### src/rtl/soin_alu_pkg.sv
// Shared types for the execute-stage ALU: control codes, executor states and
// the shift-op classifier used by the decoder and the iterative executor.
package soin_alu_pkg;

    typedef enum logic [3:0] {
        ADD   = 4'd0,
        SUB   = 4'd1,
        SLL   = 4'd2,
        SLT   = 4'd3,
        SLTU  = 4'd4,
        XOR   = 4'd5,
        SRL   = 4'd6,
        SRA   = 4'd7,
        OR    = 4'd8,
        AND   = 4'd9,
        LUI   = 4'd10,
        AUIPC = 4'd11
    } alu_op_t;

    typedef enum logic [1:0] {
        IDLE  = 2'd0,
        SHIFT = 2'd1,
        DONE  = 2'd2
    } alu_exec_state_t;

    function automatic logic is_shift(alu_op_t op);
        return (op == SLL) || (op == SRL) || (op == SRA);
    endfunction

endpackage

### src/rtl/alu_shift_step.sv
// Combinational single-bit shift of an XLEN word; the executor applies it once
// per cycle. Non-shift codes pass the word through unchanged.
module alu_shift_step
    import soin_alu_pkg::*;
#(
    parameter int XLEN = 32
) (
    input  alu_op_t          op,
    input  logic [XLEN-1:0]  data,
    output logic [XLEN-1:0]  shifted
);

    always_comb begin
        shifted = data;
        case (op)
            SLL:     shifted = {data[XLEN-2:0], 1'b0};
            SRL:     shifted = {1'b0, data[XLEN-1:1]};
            SRA:     shifted = {data[XLEN-1], data[XLEN-1:1]};
            default: shifted = data;
        endcase
    end

endmodule

### src/rtl/alu_iterative_exec.sv
// Execute-stage ALU: single-cycle logic/arith/compare ops, 1-bit-per-cycle
// shifts, valid/ready on both sides and a flush that discards in-flight work.
//
// Handshake: an op is taken on a rising edge where i_op_valid && o_op_ready;
// a result is handed off on a rising edge where o_res_valid && i_res_ready.
// o_result/o_zero/o_illegal stay stable while o_res_valid waits for the consumer.
module alu_iterative_exec
    import soin_alu_pkg::*;
#(
    parameter int XLEN    = 32,
    parameter int SHAMT_W = 5
) (
    input  logic             i_clk,
    input  logic             i_rst_n,
    input  logic             i_op_valid,
    output logic             o_op_ready,
    input  logic [3:0]       i_alu_ctrl,
    input  logic [XLEN-1:0]  i_op_a,
    input  logic [XLEN-1:0]  i_op_b,
    input  logic             i_flush,
    output logic             o_res_valid,
    input  logic             i_res_ready,
    output logic [XLEN-1:0]  o_result,
    output logic             o_zero,
    output logic             o_illegal
);

    alu_exec_state_t     state_q, state_d;
    alu_op_t             op_q, op_d;
    logic [XLEN-1:0]     work_q, work_d;
    logic [SHAMT_W-1:0]  cnt_q, cnt_d;
    logic [XLEN-1:0]     result_q, result_d;
    logic                illegal_q, illegal_d;
    logic                zero_q;

    alu_op_t             op_in;
    logic [SHAMT_W-1:0]  shamt_in;
    logic [XLEN-1:0]     alu_res;
    logic                alu_ill;
    logic [XLEN-1:0]     step_out;

    assign op_in    = alu_op_t'(i_alu_ctrl);
    assign shamt_in = i_op_b[SHAMT_W-1:0];

    alu_shift_step #(.XLEN(XLEN)) u_shift_step (
        .op      (op_q),
        .data    (work_q),
        .shifted (step_out)
    );

    // Single-cycle datapath; codes 12-15 produce a defined zero and flag illegal.
    always_comb begin
        alu_res = '0;
        alu_ill = 1'b0;
        case (op_in)
            ADD, AUIPC: alu_res = i_op_a + i_op_b;
            SUB:        alu_res = i_op_a - i_op_b;
            SLT:        alu_res = {{(XLEN-1){1'b0}}, ($signed(i_op_a) < $signed(i_op_b))};
            SLTU:       alu_res = {{(XLEN-1){1'b0}}, (i_op_a < i_op_b)};
            XOR:        alu_res = i_op_a ^ i_op_b;
            OR:         alu_res = i_op_a | i_op_b;
            AND:        alu_res = i_op_a & i_op_b;
            LUI:        alu_res = i_op_b;
            SLL, SRL, SRA: alu_res = '0;
            default:    alu_ill = 1'b1;
        endcase
    end

    always_comb begin
        state_d   = state_q;
        op_d      = op_q;
        work_d    = work_q;
        cnt_d     = cnt_q;
        result_d  = result_q;
        illegal_d = illegal_q;
        case (state_q)
            IDLE: begin
                if (i_op_valid && !i_flush) begin
                    op_d = op_in;
                    if (!is_shift(op_in)) begin
                        result_d  = alu_res;
                        illegal_d = alu_ill;
                        state_d   = DONE;
                    end else if (shamt_in == '0) begin
                        result_d  = i_op_a;
                        illegal_d = 1'b0;
                        state_d   = DONE;
                    end else begin
                        work_d  = i_op_a;
                        cnt_d   = shamt_in;
                        state_d = SHIFT;
                    end
                end
            end
            SHIFT: begin
                if (i_flush) begin
                    cnt_d   = '0;
                    state_d = IDLE;
                end else begin
                    work_d = step_out;
                    cnt_d  = cnt_q - SHAMT_W'(1);
                    // The step taken at count 1 is the last one; publish it directly.
                    if (cnt_q == SHAMT_W'(1)) begin
                        result_d  = step_out;
                        illegal_d = 1'b0;
                        state_d   = DONE;
                    end
                end
            end
            DONE: begin
                if (i_flush || i_res_ready) begin
                    state_d = IDLE;
                end
            end
            default: state_d = IDLE;
        endcase
    end

    always_ff @(posedge i_clk) begin
        if (!i_rst_n) begin
            state_q   <= IDLE;
            op_q      <= ADD;
            work_q    <= '0;
            cnt_q     <= '0;
            result_q  <= '0;
            zero_q    <= 1'b1;
            illegal_q <= 1'b0;
        end else begin
            state_q   <= state_d;
            op_q      <= op_d;
            work_q    <= work_d;
            cnt_q     <= cnt_d;
            result_q  <= result_d;
            zero_q    <= (result_d == '0);
            illegal_q <= illegal_d;
        end
    end

    assign o_op_ready  = (state_q == IDLE);
    assign o_res_valid = (state_q == DONE);
    assign o_result    = result_q;
    assign o_zero      = zero_q;
    assign o_illegal   = illegal_q;

endmodule

### config.mk
export PLATFORM = asap7
export DESIGN_NAME = alu_iterative_exec
export DESIGN_NICKNAME = d
export VERILOG_FILES = /design/src/rtl/soin_alu_pkg.sv /design/src/rtl/alu_shift_step.sv /design/src/rtl/alu_iterative_exec.sv
export SDC_FILE = /design/constraint.sdc
export NUM_CORES = 1
export LEC_CHECK = 0
export ABC_AREA = 0
export BUFFER_PORTS_ARGS = -buffer_cell BUFx4_ASAP7_75t_R
export CORE_MARGIN = 1.5
export CORE_UTILIZATION = 40
export CORNER = BC
export CTS_CLUSTER_DIAMETER = 10
export DETAILED_ROUTE_END_ITERATION = 12
export PLACE_DENSITY = 0.65
export SYNTH_ARGS = -nofsm -noshare
export SYNTH_HDL_FRONTEND = slang
export SYNTH_SLANG_ARGS = --single-unit
### constraint.sdc
# times in ps, capacitances in fF
create_clock -name i_clk -period 492 [get_ports i_clk]
set_input_delay 73.8 -clock i_clk [delete_from_list [all_inputs] [get_ports i_clk]]
set_output_delay 73.8 -clock i_clk [all_outputs]
set_load 5 [all_outputs]
==> impl_metrics.env <==
export IMPL_status="complete, no violations"
export IMPL_clock_sinks=77
export IMPL_final_seq_area_sq_um=22.5
export IMPL_dieWidth_um=24.3
export IMPL_hold_violations=0
export IMPL_netlist_area_sq_um=181
export IMPL_gp_congestion=0.632
export IMPL_final_common_cell="NAND2x1"
export IMPL_max_freq_mhz=2270
export IMPL_row_count=78
export IMPL_grt_start_max_net_pins=66
export IMPL_p_per_area_nw_per_um2=5170
export IMPL_drt_wl_total_mm=5.56
export IMPL_setup_viol=0
export IMPL_hold_ws_ps=45.9
export IMPL_grt_pass1_vias=14233
export IMPL_grt_util_all_layers=0.110
export IMPL_initial_utilization=0.405
export IMPL_slowest_delay_ps=26
export IMPL_dieArea_sq_um=589
export IMPL_areaGrowthSynthToFinish_pct=7.76
export IMPL_synth_area_leaders="DFFHQNx1 12%, NAND2x1 7.3%, OA211x2 7.0%"
export IMPL_worst_pin_slew_ps=193
export IMPL_synthesis_nets=1664
export IMPL_clock_root_buffer="BUFx4"
export IMPL_cp_max_fo=4
export IMPL_ys_warn_count=1
export IMPL_ys_flop_type="DFFHQNx1"
export IMPL_final_net_count=1740
export IMPL_min_path_type="register to register"
export IMPL_path_cells="BUFx4, XOR2x2, AO211x2, AO31x2, AO221x1, AO21x1, AO21x2, AOI21x1, AO22x2, INVx1, MAJx2, MAJx2, FAx1, AO32x1, AO221x1, OR4x1, OR3x1, AOI21x1, OA21x2, OA211x2, AO31x2"
export IMPL_io_pins=109
export IMPL_viasPerCell=9.04
export IMPL_async_flop_share=0
export IMPL_cts_buffers=9
export IMPL_drc=0
export IMPL_drv_cap=0
export IMPL_path_clk_slew_ps=18
export IMPL_multi_input_area_sq_um=142
export IMPL_swShare=0.404
export IMPL_clock_latency_ps=50
export IMPL_irDropWorstVdd_mv=1.79
export IMPL_cts_resized_gates=0
export IMPL_global_route_overflow_total=0
export IMPL_clock_skew_ps=2.85
export IMPL_clk_path_buf_depth=2
export IMPL_core_area_sq_um=447
export IMPL_yosys_register_bits=77
export IMPL_synth_top_cell_area_share=0.124
export IMPL_pwr_share_clk=0.153
export IMPL_post_cts_setup_buffers=0
export IMPL_ant_nets=0
export IMPL_comb_power_share=0.571
export IMPL_ys_types=48
export IMPL_criticalPathCategory="input pin to register"
export IMPL_die_h_um=24.3
export IMPL_cts_hold_buf=0
export IMPL_critPathRequiredTime_ps=533
export IMPL_critPathSlowestCell="XOR2x2"
export IMPL_endpoint_kind="register"
export IMPL_yosys_area_top_type="DFFHQNx1"
export IMPL_synthCells=1588
export IMPL_cts_max_level=3
export IMPL_crit_arrival_ps=481
export IMPL_ys_seq_area_frac=0.124
export IMPL_avgSynthCellArea_sq_um=0.114
export IMPL_startpoint_type="input pin"
export IMPL_vias=16472
export IMPL_p_switching_mw=0.408
export IMPL_dp_hpwl_mm=4.47
export IMPL_rsz0062_at_grt="no"
export IMPL_p_leak_nw=132
export IMPL_mostFrequentLayoutCells="151 x NAND2x1, 127 x AND2x2, 124 x INVx1, 124 x AO21x1, 117 x BUFx4"
export IMPL_period_needed_ps=440
export IMPL_drive_gt1_frac=0.444
export IMPL_post_route_period_util=0.894
export IMPL_cts_tree="built"
export IMPL_diodes=0
export IMPL_fillers=2349
export IMPL_wl_per_cell_um=3.05
export IMPL_power_mw=1.01
export IMPL_drt_pass1_iter_count=7
export IMPL_intPower_mw=0.601
export IMPL_initialDrtViolationCount=555
export IMPL_grt_pass1_wl_mm=8.17
export IMPL_drv_slew=0
export IMPL_port_buffers=108
export IMPL_slew_headroom=0.396
export IMPL_p_seq_frac=0.276
[per-stage QoR]
| stage | cells | instance area (sq um) | util | setup TNS [ps] | setup slack (ps) |
|---|---|---|---|---|---|
| floorplan | 1588 | 181 | - | 0 | 0.949 |
| global placement | 1809 | 194 | 0.433 | -0.460 | -0.460 |
| detailed placement | 1809 | 194 | 0.433 | -2.81 | -2.81 |
| CTS | 1823 | 195 | 0.436 | 0 | 54.5 |
| global route | 1823 | 195 | 0.436 | 0 | 42.7 |
| finish | 1823 | 195 | 0.436 | 0 | 52.1 |
[worst max-delay path, delay by kind of cell]
family | cells | cell delay (ps)
adder cells (fa/ha/maj) | 3 | 63
XOR/XNOR | 1 | 26
buffers and inverters | 2 | 26
AND/OR/NAND/NOR | 2 | 47
AO/OA/AOI/OAI | 13 | 242
[layout make-up]
class | instances | area share
sequential | 77 | 0.115
inverter | 124 | 0.0278
clock buffer | 13 | 0.00725
clock inverter | 1 | 0.000374
multi-input combinational | 1253 | 0.728
tap | 156 | 0.0233
timing repair buffer | 199 | 0.0982
[state kept, by name (all words and copies together) (netlist names)]
| name | flops |
|---|---|
| op_q | 4 |
| cnt_q | 5 |
| o_illegal | 1 |
| state_q | 2 |
| o_result | 32 |
| work_q | 32 |
| o_zero | 1 |
[cell usage after synthesis (12+ instances only)]
cell type	number
AND2x2	127
AND3x1	51
AND4x1	36
AO21x1	126
AO221x1	45
AO31x2	16
AO32x1	46
AOI21x1	26
AOI221x1	19
BUFx2	103
BUFx3	13
DFFHQNx1	77
INVx1	124
MAJx2	50
NAND2x1	152
NOR2x1	69
NOR3x1	12
OA211x2	109
OA21x2	54
OA22x2	41
OAI21x1	21
OR2x2	26
OR3x1	34
OR4x1	38
XNOR2x2	42
XOR2x2	33
[logic make-up after synthesis]
logic type      after synthesis  share of synthesized area
xor+xnor                     75                     0.0664
buf+inv                     258                     0.0921
fa+ha+maj                    53                     0.0396
flops                        77                      0.124
compound gates              558                      0.386
simple gates                567                      0.291
[power groups by stage]
stage	clock network [mW]	registers, mW	logic (mW)
2_1_floorplan	0	0.282	0.472
5_1_grt	0.162	0.280	0.593
6_report	0.154	0.279	0.576
4_1_cts	0.154	0.279	0.570
3_5_place_dp	0	0.287	0.569
3_3_place_gp	0	0.287	0.567
[layer usage]
layer,part of all wire,global-route usage,routed length (um)
M7,0,0,0
M6,0.0013,0,7
M5,0.030,0.0254,165
M4,0.14,0.0347,793
M3,0.47,0.217,2630
M2,0.35,0.256,1960
[path summary, 6_finish.rpt]
check / cells after the start / endpoint / slack (ps) / start
worst min-delay path: 1 / work_q[8] / 46 / work_q[8]
worst max register to register: 11 / o_zero / 100 / op_q[2]
worst min register to register: 1 / work_q[8] / 46 / work_q[8]
worst max-delay path: 21 / o_zero / 52 / i_op_b[4]
Power figures use the tool's default switching activity.
